===== src/rtl/pll_sup_pkg.sv =====
// pll_sup_pkg: shared state encoding and counter sizing for the PLL lock supervisor
package pll_sup_pkg;
    localparam int SUP_STATE_W = 3;

    typedef enum logic [SUP_STATE_W-1:0] {
        S_PLL_RESET = 3'd0,
        S_WAIT_LOCK = 3'd1,
        S_STABLE    = 3'd2,
        S_RELEASE   = 3'd3,
        S_RUN       = 3'd4,
        S_FAULT     = 3'd5
    } sup_state_e;

    function automatic int cnt_w(input int max);
        return $clog2(max + 1);
    endfunction
endpackage


===== src/rtl/pll_lock_supervisor_sync_2ff.sv =====
// sync_2ff: two-flop synchronizer for asynchronous level inputs, async-reset to zero
module sync_2ff #(
    parameter int W = 1
) (
    input  logic         clk,
    input  logic         rst,
    input  logic [W-1:0] d_i,
    output logic [W-1:0] q_o
);
    logic [W-1:0] meta_q, sync_q;

    always_ff @(posedge clk or posedge rst) begin
        if (rst) begin
            meta_q <= '0;
            sync_q <= '0;
        end else begin
            meta_q <= d_i;
            sync_q <= meta_q;
        end
    end

    assign q_o = sync_q;
endmodule


===== src/rtl/pll_lock_supervisor.sv =====
// pll_lock_supervisor: owns PLL reset, waits for stable lock with timeout/retry,
// then releases downstream stage resets one at a time; any lock loss restarts.
module pll_lock_supervisor
    import pll_sup_pkg::*;
#(
    parameter int NUM_PLLS      = 4,
    parameter int NUM_STAGES    = 4,
    parameter int ARESET_CYCLES = 16,
    parameter int LOCK_TIMEOUT  = 100000,
    parameter int STABLE_CYCLES = 1024,
    parameter int STAGE_GAP     = 64,
    parameter int MAX_RETRIES   = 3
) (
    input  logic                   clk_100m_in,
    input  logic                   rst,
    input  logic [NUM_PLLS-1:0]    pll_locked,
    input  logic                   retry_req,
    output logic                   pll_areset,
    output logic [NUM_STAGES-1:0]  rst_stage_n,
    output logic                   all_ready,
    output logic                   fault,
    output logic [SUP_STATE_W-1:0] sup_state,
    output logic [7:0]             lock_loss_count
);
    localparam int AW = cnt_w(ARESET_CYCLES);
    localparam int TW = cnt_w(LOCK_TIMEOUT);
    localparam int SW = cnt_w(STABLE_CYCLES);
    localparam int GW = cnt_w(STAGE_GAP);
    localparam int RW = cnt_w(MAX_RETRIES);

    logic [NUM_PLLS-1:0]   lk_sync;
    logic                  all_lk, lose, step;
    sup_state_e            state_q, state_d;
    logic [AW-1:0]         ar_q, ar_d;
    logic [TW-1:0]         to_q, to_d;
    logic [SW-1:0]         st_q, st_d;
    logic [GW-1:0]         gap_q, gap_d;
    logic [RW-1:0]         rt_q, rt_d;
    logic [NUM_STAGES-1:0] stage_q, stage_d;
    logic [7:0]            llc_q, llc_d;
    logic                  areset_q, ready_q, fault_q;

    sync_2ff #(.W(NUM_PLLS)) u_sync (
        .clk (clk_100m_in),
        .rst (rst),
        .d_i (pll_locked),
        .q_o (lk_sync)
    );

    assign all_lk = &lk_sync;
    assign lose   = (state_q == S_RELEASE || state_q == S_RUN) && !all_lk;
    assign step   = state_q == S_RELEASE && all_lk && gap_q == GW'(STAGE_GAP - 1);

    always_comb begin
        state_d = state_q;
        rt_d    = rt_q;
        stage_d = stage_q;
        case (state_q)
            S_PLL_RESET: if (ar_q == AW'(ARESET_CYCLES - 1)) state_d = S_WAIT_LOCK;
            S_WAIT_LOCK:
                if (all_lk) state_d = S_STABLE;
                else if (to_q == TW'(LOCK_TIMEOUT - 1)) begin
                    rt_d    = rt_q + 1'b1;
                    state_d = (rt_q == RW'(MAX_RETRIES - 1)) ? S_FAULT : S_PLL_RESET;
                end
            S_STABLE:
                if (!all_lk) state_d = S_WAIT_LOCK;
                else if (st_q == SW'(STABLE_CYCLES - 1)) begin
                    stage_d = NUM_STAGES'(1);
                    state_d = (NUM_STAGES == 1) ? S_RUN : S_RELEASE;
                end
            S_RELEASE:
                if (step) begin
                    stage_d = (stage_q << 1) | NUM_STAGES'(1);
                    if (&stage_d) state_d = S_RUN;
                end
            S_FAULT:
                if (retry_req) begin
                    state_d = S_PLL_RESET;
                    rt_d    = '0;
                end
            default: ;
        endcase
        // Lock loss overrides any same-cycle release
        if (lose) begin
            state_d = S_PLL_RESET;
            stage_d = '0;
        end
        if (state_d == S_RUN && state_q != S_RUN) rt_d = '0;
        llc_d = (lose && llc_q != 8'hFF) ? llc_q + 8'd1 : llc_q;
        ar_d  = (state_q == S_PLL_RESET && state_d == S_PLL_RESET) ? ar_q + 1'b1 : '0;
        to_d  = (state_q == S_WAIT_LOCK && state_d == S_WAIT_LOCK) ? to_q + 1'b1 : '0;
        st_d  = (state_q == S_STABLE && state_d == S_STABLE) ? st_q + 1'b1 : '0;
        gap_d = (state_q == S_RELEASE && state_d == S_RELEASE && !step) ? gap_q + 1'b1 : '0;
    end

    always_ff @(posedge clk_100m_in or posedge rst) begin
        if (rst) begin
            state_q  <= S_PLL_RESET;
            ar_q     <= '0;
            to_q     <= '0;
            st_q     <= '0;
            gap_q    <= '0;
            rt_q     <= '0;
            stage_q  <= '0;
            llc_q    <= '0;
            areset_q <= 1'b1;
            ready_q  <= 1'b0;
            fault_q  <= 1'b0;
        end else begin
            state_q  <= state_d;
            ar_q     <= ar_d;
            to_q     <= to_d;
            st_q     <= st_d;
            gap_q    <= gap_d;
            rt_q     <= rt_d;
            stage_q  <= stage_d;
            llc_q    <= llc_d;
            areset_q <= state_d == S_PLL_RESET || state_d == S_FAULT;
            ready_q  <= state_d == S_RUN;
            fault_q  <= state_d == S_FAULT;
        end
    end

    assign pll_areset      = areset_q;
    assign rst_stage_n     = stage_q;
    assign all_ready       = ready_q;
    assign fault           = fault_q;
    assign sup_state       = state_q;
    assign lock_loss_count = llc_q;
endmodule

===== config.mk =====
export PLATFORM = asap7
export DESIGN_NAME = pll_lock_supervisor
export DESIGN_NICKNAME = d
export VERILOG_FILES = /design/src/rtl/pll_sup_pkg.sv /design/src/rtl/pll_lock_supervisor_sync_2ff.sv /design/src/rtl/pll_lock_supervisor.sv
export SDC_FILE = /design/constraint.sdc
export NUM_CORES = 1
export LEC_CHECK = 0
export BUFFER_PORTS_ARGS = -buffer_cell BUFx2_ASAP7_75t_R
export CAP_MARGIN = 10
export CORE_MARGIN = 1.2
export CORE_UTILIZATION = 60
export CORNER = WC
export DETAILED_ROUTE_END_ITERATION = 8
export PLACE_DENSITY_LB_ADDON = 0.12
export SLEW_MARGIN = 20
export SYNTH_ARGS = -nofsm -noshare
export SYNTH_HDL_FRONTEND = slang
export SYNTH_SLANG_ARGS = --single-unit

===== constraint.sdc =====
# times in ps, capacitances in fF
create_clock -name clk_100m_in -period 1175 [get_ports clk_100m_in]
set_input_delay 117.5 -clock clk_100m_in [delete_from_list [all_inputs] [get_ports clk_100m_in]]
set_output_delay 117.5 -clock clk_100m_in [all_outputs]
set_load 2 [all_outputs]

After elaboration in Yosys (flattened, before gate mapping)
Index checks and enable logic that the tools add are counted.

$add $sub $neg: 6. Eq/ne operators: 23. Reduce and logical (&&, ||, !) cells: 22. Mux-type cells: 25.

Operators with widths (number): $mux W3 (10); $ne A3 B3 Y1 const B (7); $add A17 B1 Y17 const B (1); $eq A17 B17 Y1 const B (1); $mux W17 (1); $mux W4 (4); $pmux W3 S5 (1); $eq A3 B2 Y1 const B (4); $eq A3 B3 Y1 const B (4); $reduce_and A4 Y1 (3); $add A11 B1 Y11 const B (1); $eq A11 B10 Y1 const B (1); $mux W11 (1); $logic_and A1 B1 Y1 (10); $add A8 B1 Y8 const B (1); $mux W2 (4); $ne A8 B8 Y1 const B (1); $pmux W4 S2 (1); $add A7 B1 Y7 const B (1); $eq A7 B6 Y1 const B (1); $mux W7 (1); $eq A3 B1 Y1 const B (2); $logic_not A3 Y1 (2); $reduce_bool A3 Y1 (2); 9 further kinds (11).

Register bits after elaboration: 68. Input bits: 7.

Logic depth before layout (Yosys ltp)
Gate-level depths: netlist of the first run.

Depth in word-level cells: 10. Mapped depth: 8. Gate-level depth less buffers: 7.

Modules after synthesis
A second synthesis of the first run with hierarchy kept.

Cell total of the unflattened synthesis: 313. Area, all modules: 49.397 sq um.

Modules (own cells, without submodules): pll_lock_supervisor (sequential area each 22.745 sq um, area each 45.665 sq um, instances 1, cells each 295); sync_2ff (sequential area each 3.033 sq um, area each 3.732 sq um, instances 1, cells each 18).

Worst setup path after synthesis of the first run
OpenSTA, ideal clock, no wires.

Path kind: register to register. Start point: reg st_q[0]. End point: reg stage_q[0] (netlist: rst_stage_n[0]). Buffers on the path: 0. Setup time: 34.6 ps. Cell stages (with the launch flop): 7. Arrival time: 491.1 ps. Path slack: 649.3 ps. Cells stage by stage: DFFASRHQNx1 > OR4x2 > OR5x1 > OR5x1 > AND3x1 > AOI211x1 > OA21x2.

Word-level cells in the longest chain between the ends: 3.

RTL lines: start, declared (line pll_lock_supervisor.sv:36) `logic [SW-1:0] st_q, st_d;`; start signal, assigned (line pll_lock_supervisor.sv:114) `st_q <= st_d;`; $eq A11 B10 Y1 (line pll_lock_supervisor.sv:68) `else if (st_q == SW'(STABLE_CYCLES - 1)) begin`; $ne A3 B3 Y1 (no source line); $reduce_and A4 Y1 (no source line); end signal, assigned (line pll_lock_supervisor.sv:117) `stage_q <= stage_d;`; end, declared (line pll_lock_supervisor.sv:39) `logic [NUM_STAGES-1:0] stage_q, stage_d;`.

No other way between the ends. A chain may end at the register's enable or synchronous reset.

Final worst setup path of the first run
Start point: reg state_q[2] (netlist: sup_state[2]). End point: reg llc_q[6] (netlist: lock_loss_count[6]).

Word-level cells in the longest chain between the ends: 4. Elaborated cells on any way between the ends: 5. Classes of those cells: 2 x eq/ne; 3 x reduce/logical.

RTL lines: start, declared (line pll_lock_supervisor.sv:33) `sup_state_e state_q, state_d;`; start signal, assigned (line pll_lock_supervisor.sv:111) `state_q <= state_d;`; $eq A3 B2 Y1 / $eq A3 B3 Y1 (equally long branches) (line pll_lock_supervisor.sv:51) `assign lose = (state_q == S_RELEASE || state_q == S_RUN) && !all_lk;`; $logic_or A1 B1 Y1 * (line pll_lock_supervisor.sv:51); $logic_and A1 B1 Y1 * (line pll_lock_supervisor.sv:51); $logic_and A1 B1 Y1 * (line pll_lock_supervisor.sv:90) `llc_d = (lose && llc_q != 8'hFF) ? llc_q + 8'd1 : llc_q;`; end signal, assigned (line pll_lock_supervisor.sv:118) `llc_q <= llc_d;`; end, declared (line pll_lock_supervisor.sv:40) `logic [7:0] llc_q, llc_d;`.

Every way passes the cells marked *; elsewhere a longest branch is shown, timed or not.

==> results of run 1 <==
-- cell families (layout without fill, tap and decap cells) --
family | after synthesis | count (layout)
simple gates | 128 | 128
flops | 68 | 68
buf+inv | 43 | 74
compound gates | 37 | 37
xor+xnor | 16 | 16
other cells | 1 | 68
-- sequential cells by signal (all words and copies together) (netlist names) --
name and flops:
st_q 11, u_sync.q_o 4, lock_loss_count 8, rst_stage_n 4, gap_q 7, fault 1, sup_state 3, all_ready 1
ar_q 5, pll_areset 1, u_sync.meta_q 4, rt_q 2, to_q 17
-- worst max-delay path by stage --
stage,end,cells past startpoint
floorplan,pll_areset$_DFF_PP1_,1
finish,lock_loss_count[6]$_DFFE_PP0P_,6
detailed placement,lock_loss_count[4]$_DFFE_PP0P_,6
global route,to_q[2]$_DFF_PP0_,6
CTS,lock_loss_count[6]$_DFFE_PP0P_,6
global placement,lock_loss_count[4]$_DFFE_PP0P_,6
-- cell usage in the layout (no fill, tap or decap), types with 6 or more instances in the layout --
cell type and n:
TIEHIx1 68, NAND2x1 17, DFFASRHQNx1 68, OAI21x1 18
AND2x2 15, XOR2x2 11, BUFx2 34, OR4x1 9
OR3x1 17, OA21x2 6, AND2x4 6, OR5x1 6
OR2x2 8, AND3x1 24, INVx1 28
-- per-layer routing --
metal	up-vias	global-route usage (%)
M5	0	1.951
M2	1621	16.26
M4	25	2.586
M1	1122	-
M7	-	0
M6	0	0
M3	138	14.24
-- area by class of cell --
cell class / instances / area, sq um
clock inverters: 4 / 0.3499
clock buffers: 12 / 1.239
fillers: 419 / 21.46
tie cells: 68 / 2.974
multi-input cells: 181 / 19.48
flip-flops and latches: 68 / 25.78
repair buffers: 25 / 1.823
inverters: 33 / 1.545
well taps: 64 / 1.866
-- cell usage after synthesis --
master        n  area (sq um)
NOR3x1        2        0.3208
AO222x2       1        0.1750
OR2x2         8        0.6998
AND4x1        5        0.5103
BUFx3         3        0.2624
TIEHIx1       1       0.04374
OR4x2         1        0.1166
OR2x4         1        0.1166
BUFx5         3        0.3499
AND4x2        3        0.3499
AND3x2        5        0.5103
AO21x1        4        0.3499
BUFx6f        1        0.1458
NOR2x1        3        0.2624
AOI21x1       2        0.2333
XOR2x2       11         1.764
AND2x2       15         1.312
BUFx2         3        0.2187
AND3x1       24         2.100
NAND2x1      17         1.487
OR3x1        17         1.487
OA21x2        6        0.6124
NAND3x1       1        0.1604
OA221x2       1        0.2333
XNOR2x2       5        0.8019
INVx1        29         1.268
INVx2         3        0.1750
DFFASRHQNx1  68         25.78
AOI211x1      2        0.3499
OA211x2       2        0.2333
OR4x1         9        0.9185
AND5x1        5        0.5832
INVx3         1       0.07290
OR5x1         6        0.6998
AO32x1        1        0.1166
AND2x4        6        0.8748
OAI21x1      18         2.100
-- power by group through the flow --
stage	Clock [mW]	Sequential (mW)	Combinational (mW)
global route	0.0364	0.0435	0.0189
global placement	0	0.0441	0.0176
detailed placement	0	0.0443	0.0177
floorplan	0	0.0433	0.0151
finish	0.0342	0.0432	0.0177
CTS	0.0347	0.0432	0.0178
-- per-stage QoR --
step	utilization, %	power, mW	hold slack, ps
floorplan	-	0.05839	67.23
global placement	69.87	0.06174	67.74
detailed placement	69.87	0.06207	67.93
CTS	71.95	0.09565	11.81
global route	71.95	0.09879	3.100
finish	71.95	0.09503	13.46
==> Implementation_results.wiki, run 1 <==
{| class="wikitable"
! Metric !! Value
|-
| Worst-case headroom to the max-slew limit || 37.03%
|-
| Simple-gate share of the synthesized area || 26.17%
|-
| Largest stage delay, worst path || 156 ps
|-
| Area of all placed cells without fillers || 55.05 sq um
|-
| Overall die area || 128.2 sq um
|-
| Cell family with the largest share of critical-path delay || simple AND/OR/NAND/NOR gates
|-
| Post-synth cell types || 37
|-
| Worst Slack Setup Final || 600.0 ps
|-
| Type of the most critical hold path || input pin to flip-flop
|-
| Compound-cell area share of the yosys netlist || 9.213%
|-
| Initial Utilization || 62.46%
|-
| Fin crit period || 575.0 ps
|-
| Share of power burned in the clock network || 35.9%
|-
| Main combinational cell family by area after synthesis || simple AND/OR/NAND/NOR gates
|-
| Class of the most critical setup path || flip-flop to flip-flop
|-
| Post_cts resized || 0
|-
| Count of pins over their slew limit || 0
|-
| Achievable frequency || 1739 MHz
|-
| TritonCTS buffer count || 9
|-
| N_diodes || 0
|-
| Vias per cell || 6.387
|-
| Clock tree from TritonCTS || built
|-
| Largest clock skew in the final design || 10.79 ps
|-
| Startpoint type of the worst setup path || flip-flop
|-
| Cell with the largest stage delay on the worst path || DFFASRHQNx1
|-
| Buffering stage count on the worst path with inverters included || 1
|-
| Pwr per Cell Area || 1726 mW/mm^2
|-
| DR DRC count || 0
|-
| Remaining antenna violation count || 0
|-
| Hold depth || 1
|-
| Hold-critical path endpoint || u_sync.meta_q[1]$_DFF_PP0_
|-
| IR drop worst, VDD || 0.0005348 V
|-
| Standby leakage power || 549.8 nW
|-
| Result of the run || finished, final reports clean
|-
| Via count of the first global-routing pass || 2745
|-
| Routed wire length || 690 microns
|-
| Signed area change from the synthesized netlist to the final layout || 15.19%
|-
| RR Startpoint || sup_state[2]$_DFF_PP0_
|-
| CTS clock-pin slew for the worst setup and hold paths || 53 ps
|-
| H-Tree Level Count || 3
|-
| Routed length on M3 || 345 microns
|-
| Number of input and output port buffers inserted || 24
|-
| Clock latency at the later pin of the worst-skew pair || 96 ps
|-
| Total placed cells including tap cells || 439
|-
| Layout net count || 393
|-
| Count of synthesis-stage warnings from yosys || 1
|-
| Psw || 0.03261 mW
|-
| Max Used Layer || M5
|-
| Maximum clock insertion buffer count || 2
|-
| 1st-iter DRT viols || 79
|-
| Total congestion overflow || 0
|-
| Global-route wire length before repair || 1187 microns
|-
| Internal cell power || 0.06187 mW
|-
| Max_cap viols || 0
|-
| Clock net sink count || 68
|-
| Net Sw Frac || 34.31%
|-
| RSZ-0062 raised after global routing || false
|-
| R2r setup slk || 600 ps
|-
| Number of flip-flops and latches in the synthesized netlist || 68
|-
| Adder-cell area share of the yosys netlist || 0%
|-
| Total M4 wirelength after detailed routing || 60 microns
|-
| Wire length per cell || 1.516 microns
|-
| Worst R2R End || lock_loss_count[6]$_DFFE_PP0P_
|-
| Overall die width || 11.32 microns
|-
| Critical path data arrival time || 643 ps
|-
| XOR/XNOR share of the synthesized area || 5.369%
|-
| Post-place setup slack || 615.1 ps
|-
| Number of cell rows || 32
|-
| Overall fraction of global-route tracks in use || 7.148%
|-
| Number of hold violations in the final report || 0
|-
| Worst Path Max Fanout || 13
|-
| Fraction of power consumed by sequential logic || 45.4%
|-
| Ports || 25
|-
| Share of the yosys chip area belonging to registers || 53.94%
|-
| Post-Place Cell Area || 53.46 sq um
|-
| Worst path required time || 1243 ps
|-
| Setup-violating endpoint count in the final report || 0
|-
| Total negative slack || 0 ps
|-
| Transition time at the pin with the least slew margin || 201.5 ps
|-
| Total setup buffers inserted after CTS || 0
|-
| Fin cells || 455
|-
| Synth Cell Area || 47.79 sq um
|-
| Fraction of layout instances using a drive strength above 1 || 28.39%
|-
| Critical Path Sink Type || flip-flop
|-
| Core ar. || 76.52 sq um
|-
| Vias post-DR || 2906
|-
| Worst Min Path Start || pll_locked[1]
|-
| Pin count of the biggest net entering global routing || 48
|-
| Worst setup path startpoint || sup_state[2]$_DFF_PP0_
|-
| Cell count of the worst reg-to-reg path || 6
|-
| Cell seen most often among critical-path stages || OR3x1
|-
| Wire length on M2 || 267 microns
|-
| # hold bufs at CTS || 0
|-
| Root Driver || BUFx2
|-
| Number of cells produced by synthesis || 293
|-
| Die boundary height || 11.32 microns
|-
| Number of search-and-repair iterations in the first detailed-routing pass || 2
|-
| Final weighted congestion in routability-driven placement || 0.5565
|-
| Placed wire-length estimate || 507.5 microns
|-
| Part of the total power dissipated in combinational logic || 18.6%
|-
| Syn Area/Cell || 0.1631 sq um
|-
| Critical Path, Cell by Cell || INVx2, OR3x1, AO21x1, OR4x1, OR3x1, XNOR2x2
|-
| Final clock period utilization by the worst path || 48.94%
|}
No activity file was read; power rests on OpenSTA's default activity.
==> run 2, diff against run 1 <==
--- a/config.mk
+++ b/config.mk
@@ -5,6 +5,7 @@
 export SDC_FILE = /design/constraint.sdc
 export NUM_CORES = 1
 export LEC_CHECK = 0
+export ABC_AREA = 1
 export BUFFER_PORTS_ARGS = -buffer_cell BUFx2_ASAP7_75t_R
 export CAP_MARGIN = 10
 export CORE_MARGIN = 1.2
==> constraint.sdc (replaced) <==
# times in ps, capacitances in fF
create_clock -name clk_100m_in -period 570 [get_ports clk_100m_in]
set_input_delay 57 -clock clk_100m_in [delete_from_list [all_inputs] [get_ports clk_100m_in]]
set_output_delay 57 -clock clk_100m_in [all_outputs]
set_load 2 [all_outputs]
==> run 2 against run 1 <==
Effect of this change:
- first-iteration DRC count is 29% lower
- count of clock-buffer cells in the layout is 3 higher
- routed wire length is 15% higher
- cell count is 18% higher
- combinational power grew to 3.1 times the previous value
- sequential share of layout area is 5.8 points lower
- clock skew is 1.3 ps lower
- synthesized area is 13% higher
- critical path depth is 4 higher
- sequential cell count stayed put
- worst setup slack worse by 560 ps
==> Implementation_results.wiki, run 2 <==
{| class="wikitable"
! Metric !! Value
|-
| Result of the run || finished, final reports clean (unchanged)
|-
| Via count of the first global-routing pass || 3080 (was 2745)
|-
| Pin count of the biggest net entering global routing || 57 (was 48)
|-
| Number of cells produced by synthesis || 349 (was 293)
|-
| Largest clock skew in the final design || 9.540 ps (was 10.79 ps)
|-
| Leading post-synthesis cells by instance count || DFFASRHQNx1, INVx1, NAND2x1, NOR2x1, AND2x2 (was DFFASRHQNx1, INVx1, AND3x1, OAI21x1)
|-
| Cell with the largest stage delay on the worst path || DFFASRHQNx1 (unchanged)
|-
| Most flops, register || to_q (unchanged)
|-
| Yosys top cell by area || DFFASRHQNx1 (unchanged)
|-
| Core ar. || 86.75 sq um (was 76.52 sq um)
|-
| Number of cell rows || 34 (was 32)
|-
| Final clock period utilization by the worst path || 93.80% (was 48.94%)
|-
| Max_cap viols || 0 (unchanged)
|-
| DR DRC count || 0 (unchanged)
|-
| Worst path required time || 637 ps (was 1243 ps)
|-
| 1st-iter DRT viols || 56 (was 79)
|-
| Signed area change from the synthesized netlist to the final layout || 15.87% (was 15.19%)
|-
| Syn Area/Cell || 0.1553 sq um (was 0.1631 sq um)
|-
| Cell types occupying the most area after synthesis || DFFASRHQNx1, NAND2x1, NOR2x1, XOR2x2, INVx1 (was DFFASRHQNx1, AND3x1, OAI21x1, XOR2x2, NAND2x1)
|-
| Final weighted congestion in routability-driven placement || 0.5665 (was 0.5565)
|-
| CTS clock-pin slew for the worst setup and hold paths || 48 ps (was 53 ps)
|-
| Clock latency at the later pin of the worst-skew pair || 95 ps (was 96 ps)
|-
| Class of the most critical setup path || flip-flop to flip-flop (unchanged)
|-
| IR drop worst, VDD || 0.001410 V (was 0.0005348 V)
|-
| Total of fill cells in the finished design || 426 (was 419)
|-
| Root Driver || BUFx2 (unchanged)
|-
| Initial Utilization || 62.47% (was 62.46%)
|-
| Ports || 25 (unchanged)
|-
| Clock tree from TritonCTS || built (unchanged)
|-
| Worst Path Max Fanout || 9 (was 13)
|-
| Async S/R FF share, synth || 100.0% (unchanged)
|-
| Critical Path, Cell by Cell || NOR2x2, NAND2x2, NOR2x1, NAND2x1, NAND2x1, NOR2x1, NAND2x1, OAI21x1, BUFx2, AND4x1 (was INVx2, OR3x1, AO21x1, OR4x1, OR3x1, XNOR2x2)
|-
| Total congestion overflow || 0 (unchanged)
|-
| Wire length per cell || 1.476 microns (was 1.516 microns)
|-
| Routed wire length || 791 microns (was 690 microns)
|-
| Total negative slack || 0 ps (unchanged)
|-
| Placed wire-length estimate || 584.6 microns (was 507.5 microns)
|-
| R2r setup slk || 35 ps (was 600 ps)
|-
| Overall die area || 141.7 sq um (was 128.2 sq um)
|-
| Critical Path Sink Type || flip-flop (unchanged)
|-
| Transition time at the pin with the least slew margin || 150.1 ps (was 201.5 ps)
|-
| TritonCTS buffer count || 9 (unchanged)
|-
| Buffering stage count on the worst path with inverters included || 1 (unchanged)
|-
| Fin crit period || 534.7 ps (was 575.0 ps)
|-
| Layout net count || 470 (was 393)
|-
| Maximum clock insertion buffer count || 2 (unchanged)
|-
| Share of Yosys cell area claimed by the top area cell type || 47.57% (was 53.94%)
|-
| Pwr per Cell Area || 3226 mW/mm^2 (was 1726 mW/mm^2)
|-
| Cell family with the largest share of critical-path delay || simple AND/OR/NAND/NOR gates (unchanged)
|-
| Standby leakage power || 641.1 nW (was 549.8 nW)
|-
| Overall die width || 11.90 microns (was 11.32 microns)
|-
| Vias per cell || 5.879 (was 6.387)
|-
| Critical path data arrival time || 602 ps (was 643 ps)
|-
| Total setup buffers inserted after CTS || 0 (unchanged)
|-
| Fraction of layout instances using a drive strength above 1 || 27.99% (was 28.39%)
|-
| Count of pins over their slew limit || 0 (unchanged)
|-
| Worst-case headroom to the max-slew limit || 53.10% (was 37.03%)
|-
| Setup-violating endpoint count in the final report || 0 (unchanged)
|-
| Die boundary height || 11.90 microns (was 11.32 microns)
|-
| Remaining antenna violation count || 0 (unchanged)
|-
| Count of synthesis-stage warnings from yosys || 1 (unchanged)
|-
| Global-route wire length before repair || 1356 microns (was 1187 microns)
|-
| Clock net sink count || 68 (unchanged)
|-
| Finished Core Util || 72.39% (was 71.95%)
|-
| Number of input and output port buffers inserted || 24 (unchanged)
|-
| RSZ-0062 raised after global routing || false (unchanged)
|-
| Synth Cell Area || 54.19 sq um (was 47.79 sq um)
|-
| Fin Hold WS || 8.533 ps (was 13.46 ps)
|-
| Count leader, synth || DFFASRHQNx1 (unchanged)
|-
| Startpoint type of the worst setup path || flip-flop (unchanged)
|-
| N_diodes || 0 (unchanged)
|-
| Post-synth cell types || 35 (was 37)
|-
| Number of flip-flops in the largest register || 17 (unchanged)
|-
| Number of search-and-repair iterations in the first detailed-routing pass || 3 (was 2)
|-
| Overall fraction of global-route tracks in use || 7.405% (was 7.148%)
|-
| Cell seen most often among critical-path stages || NAND2x1 (was OR3x1)
|-
| Largest stage delay, worst path || 117 ps (was 156 ps)
|-
| H-Tree Level Count || 3 (unchanged)
|-
| Type of the most critical hold path || input pin to flip-flop (unchanged)
|-
| Share of the yosys chip area belonging to registers || 47.57% (was 53.94%)
|-
| Achievable frequency || 1870 MHz (was 1739 MHz)
|-
| Number of hold violations in the final report || 0 (unchanged)
|-
| Most used DFF post-synth || DFFASRHQNx1 (unchanged)
|-
| Number of flip-flops and latches in the synthesized netlist || 68 (unchanged)
|-
| Commonest cells after routing, fill and taps aside || DFFASRHQNx1, TIEHIx1, BUFx2 (unchanged)
|-
| Vias post-DR || 3151 (was 2906)
|}
## run 2: cells by family after synthesis
| logic type | count (synthesis) | synth area share [%] |
|---|---|---|
| XOR/XNOR | 24 | 7.103 |
| buffers and inverters | 67 | 7.452 |
| AND/OR/NAND/NOR | 160 | 31.72 |
| AO/OA/AOI/OAI | 29 | 6.080 |
| flip-flops | 68 | 47.57 |
| other | 1 | 0.08071 |
## run 2: worst reg2reg max path, delay by kind of cell, from the launching register on
| kind | cells | stage delay (ps) |
|---|---|---|
| compound gates | 1 | 68 |
| buf+inv | 1 | 65 |
| flops | 1 | 117 |
| simple gates | 8 | 258 |
## run 2: layer usage
| layer | share of wire (%) | wire length (microns) | up-vias | GRT usage [%] |
|---|---|---|---|---|
| M7 | 0 | 0 | - | 0 |
| M6 | 0 | 0 | 0 | 0 |
| M5 | 2.8 | 22 | 0 | 2.437 |
| M4 | 6.2 | 49 | 27 | 1.986 |
| M3 | 52 | 409 | 114 | 15.10 |
| M2 | 39 | 310 | 1768 | 16.67 |
| M1 | - | - | 1242 | - |
## run 2: power by group
group	leakage [nW]	internal, mW	switching, mW
combinational	490	0.0203	0.0339
sequential	133	0.0794	0.00656
clock	18.5	0.0253	0.0365
total	641	0.125	0.0769
## run 2: cell type report
| class | count | area (sq um) | share of cell area (%) |
|---|---|---|---|
| flip-flops and latches | 68 | 25.78 | 41.05 |
| multi-input cells | 213 | 24.33 | 38.75 |
| repair buffers | 44 | 3.587 | 5.712 |
| tie cells | 68 | 2.974 | 4.736 |
| inverters | 59 | 2.843 | 4.528 |
| well taps | 68 | 1.983 | 3.158 |
| clock buffers | 15 | 1.225 | 1.950 |
| clock inverters | 1 | 0.07290 | 0.1161 |
## run 2: final timing paths
kind | start | endpoint | cells after the start
min in group asynchronous | rst | to_q[9]$_DFF_PP0_ | 4
worst min register to register | u_sync.meta_q[3]$_DFF_PP0_ | u_sync.q_o[3]$_DFF_PP0_ | 1
worst max-delay path | st_q[0]$_DFF_PP0_ | st_q[6]$_DFF_PP0_ | 10
max in group asynchronous | rst | u_sync.meta_q[0]$_DFF_PP0_ | 6
worst max register to register | st_q[0]$_DFF_PP0_ | st_q[6]$_DFF_PP0_ | 10
worst min-delay path | pll_locked[2] | u_sync.meta_q[2]$_DFF_PP0_ | 3
## run 2: repair_timing
item	in CTS	in global routing
hold buffers	8	3
gates resized for setup	0	0
setup endpoints to repair	0	0
hold endpoints to repair	4	14
## run 2: per-stage QoR
step	std cells	setup WS [ps]	cell area (sq um)	total power, mW
after CTS	531	35.50	62.05	0.2021
after global placement	507	51.30	60.17	0.1407
after floorplan	416	86.70	57.12	0.1352
final	536	35.34	62.80	0.2026
after global routing	536	8.233	62.80	0.2102
after detailed placement	507	41.59	60.17	0.1412
==> run 3, diff against run 2 <==
--- a/config.mk
+++ b/config.mk
@@ -12,6 +12,7 @@
 export CORE_UTILIZATION = 60
 export CORNER = WC
 export DETAILED_ROUTE_END_ITERATION = 8
+export HOLD_SLACK_MARGIN = 15.0
 export PLACE_DENSITY_LB_ADDON = 0.12
 export SLEW_MARGIN = 20
 export SYNTH_ARGS = -nofsm -noshare
==> run 3 against run 2 <==
Effect of this change:
- die area unchanged
- critical path type unchanged
- critical endpoint unchanged
- largest cell class unchanged
- first-iteration DRC count decreased by 11%
- combinational power about the same
==> Implementation_results.wiki, run 3 (synthesized netlist as in run 2, its figures left out) <==
{| class="wikitable"
! Metric !! Value
|-
| Final weighted congestion in routability-driven placement || 0.5665 (unchanged)
|-
| Maximum clock insertion buffer count || 2 (unchanged)
|-
| Critical path data arrival time || 601 ps (was 602 ps)
|-
| Total negative slack || 0 ps (unchanged)
|-
| Root Driver || BUFx2 (unchanged)
|-
| Layout net count || 473 (was 470)
|-
| Signed area change from the synthesized netlist to the final layout || 16.28% (was 15.87%)
|-
| Clock latency at the later pin of the worst-skew pair || 95 ps (about the same)
|-
| RSZ-0062 raised after global routing || false (unchanged)
|-
| Post_cts resized || 0 (unchanged)
|-
| Critical Path Sink Type || flip-flop (unchanged)
|-
| Routed wire length || 795 microns (was 791 microns)
|-
| Total chip power || 0.2029 mW (was 0.2026 mW)
|-
| Die boundary height || 11.90 microns (unchanged)
|-
| # hold bufs at CTS || 12 (was 8)
|-
| Core ar. || 86.75 sq um (unchanged)
|-
| Clock net sink count || 68 (unchanged)
|-
| Number of search-and-repair iterations in the first detailed-routing pass || 3 (unchanged)
|-
| 1st-iter DRT viols || 50 (was 56)
|-
| Number of flip-flops in the largest register || 17 (unchanged)
|-
| Fin cells || 539 (was 536)
|-
| Area of all placed cells without fillers || 63.01 sq um (was 62.80 sq um)
|-
| Transition time at the pin with the least slew margin || 150.1 ps (about the same)
|-
| Class of the most critical setup path || flip-flop to flip-flop (unchanged)
|-
| TritonCTS buffer count || 9 (unchanged)
|-
| Overall fraction of global-route tracks in use || 7.451% (was 7.405%)
|-
| Result of the run || finished, final reports clean (unchanged)
|-
| Via count of the first global-routing pass || 3098 (was 3080)
|-
| Type of the most critical hold path || input pin to async pin (was input pin to flip-flop)
|-
| Standby leakage power || 644.0 nW (was 641.1 nW)
|-
| Fraction of layout instances using a drive strength above 1 || 28.45% (was 27.99%)
|-
| Number of hold violations in the final report || 0 (unchanged)
|-
| Ports || 25 (unchanged)
|-
| DR DRC count || 0 (unchanged)
|-
| Placed wire-length estimate || 584.6 microns (unchanged)
|-
| Global-route wire length before repair || 1363 microns (was 1356 microns)
|-
| Number of cell rows || 34 (unchanged)
|-
| Fin crit period || 534.4 ps (was 534.7 ps)
|-
| Max_cap viols || 0 (unchanged)
|-
| Total congestion overflow || 0 (unchanged)
|-
| Count of pins over their slew limit || 0 (unchanged)
|-
| Post-Place Cell Area || 60.17 sq um (unchanged)
|-
| Finished Core Util || 72.64% (was 72.39%)
|-
| Total setup buffers inserted after CTS || 0 (unchanged)
|-
| N_diodes || 0 (unchanged)
|-
| Commonest cells after routing, fill and taps aside || DFFASRHQNx1, TIEHIx1, BUFx2 (unchanged)
|-
| IR drop worst, VDD || 0.001399 V (was 0.001410 V)
|-
| Most flops, register || to_q (unchanged)
|-
| Pin count of the biggest net entering global routing || 57 (unchanged)
|-
| Routed length on M3 || 410 microns (was 409 microns)
|-
| Achievable frequency || 1871 MHz (was 1870 MHz)
|-
| Setup-violating endpoint count in the final report || 0 (unchanged)
|-
| Wire length on M2 || 314 microns (was 310 microns)
|-
| Clock tree from TritonCTS || built (unchanged)
|-
| Number of input and output port buffers inserted || 24 (unchanged)
|-
| Largest clock skew in the final design || 9.935 ps (was 9.540 ps)
|-
| Remaining antenna violation count || 0 (unchanged)
|-
| Total M4 wirelength after detailed routing || 48 microns (was 49 microns)
|-
| Initial Utilization || 62.47% (unchanged)
|-
| Vias post-DR || 3174 (was 3151)
|-
| Overall die width || 11.90 microns (unchanged)
|-
| Worst-case headroom to the max-slew limit || 53.10% (about the same)
|-
| H-Tree Level Count || 3 (unchanged)
|-
| Worst path required time || 637 ps (about the same)
|-
| Startpoint type of the worst setup path || flip-flop (unchanged)
|-
| Pwr per Cell Area || 3219 mW/mm^2 (was 3226 mW/mm^2)
|-
| Wire length per cell || 1.475 microns (was 1.476 microns)
|-
| Max Used Layer || M5 (unchanged)
|-
| Final clock period utilization by the worst path || 93.76% (was 93.80%)
|-
| Worst Path Max Fanout || 9 (unchanged)
|-
| Total placed cells including tap cells || 507 (unchanged)
|-
| Overall die area || 141.7 sq um (unchanged)
|-
| CTS clock-pin slew for the worst setup and hold paths || 50 ps (was 48 ps)
|-
| Vias per cell || 5.889 (was 5.879)
|}
==> run 3: metrics by stage <==
| stage | hold WS [ps] | worst slack [ps] |
|---|---|---|
| 3_5_place_dp | 63.94 | 41.59 |
| 6_report | 22.06 | 35.57 |
| 2_1_floorplan | 38.14 | 86.70 |
| 3_3_place_gp | 63.93 | 51.30 |
| 4_1_cts | 17.83 | 35.50 |
| 5_1_grt | 15.11 | 8.233 |
==> run 3: worst paths after layout <==
check	from	cells after the start	slack (ps)	endpoint
min in group clk_100m_in	pll_locked[2]	4	34	u_sync.meta_q[2]$_DFF_PP0_
worst min register to register	u_sync.meta_q[3]$_DFF_PP0_	1	65	u_sync.q_o[3]$_DFF_PP0_
worst max-delay path	st_q[0]$_DFF_PP0_	10	36	st_q[6]$_DFF_PP0_
worst min-delay path	rst	4	22	to_q[9]$_DFF_PP0_
max in group asynchronous	rst	6	417	u_sync.meta_q[0]$_DFF_PP0_
worst max register to register	st_q[0]$_DFF_PP0_	10	36	st_q[6]$_DFF_PP0_
==> run 3: critical path: stages, from the launching register on <==
cell and delay, ps:
DFFASRHQNx1 117, NOR2x2 40, NAND2x2 35, NOR2x1 40
NAND2x1 37, NAND2x1 21, NOR2x1 19, NAND2x1 17
OAI21x1 67, BUFx2 65, AND4x1 48
==> run 3: power breakdown <==
part           switching, mW  internal, mW  leakage (nW)  total, mW
Sequential           0.00656        0.0794           133     0.0861
Combinational         0.0339        0.0205           493     0.0550
Clock                 0.0365        0.0253          18.5     0.0618
Total                 0.0770         0.125           644      0.203
==> run 3: routing by layer <==
layer | up-vias | track usage [%]
M3 | 111 | 15.23
M7 | - | 0
M5 | 0 | 2.437
M1 | 1248 | -
M6 | 0 | 0
M2 | 1790 | 16.70
M4 | 25 | 2.043
==> run 3: final cells by class <==
class | instances | area (sq um)
clock buffer | 15 | 1.225
clock inverter | 1 | 0.07290
fill | 429 | 23.74
inverter | 59 | 2.843
multi-input combinational | 213 | 24.33
sequential | 68 | 25.78
tap | 68 | 1.983
tie | 68 | 2.974
timing repair buffer | 47 | 3.805
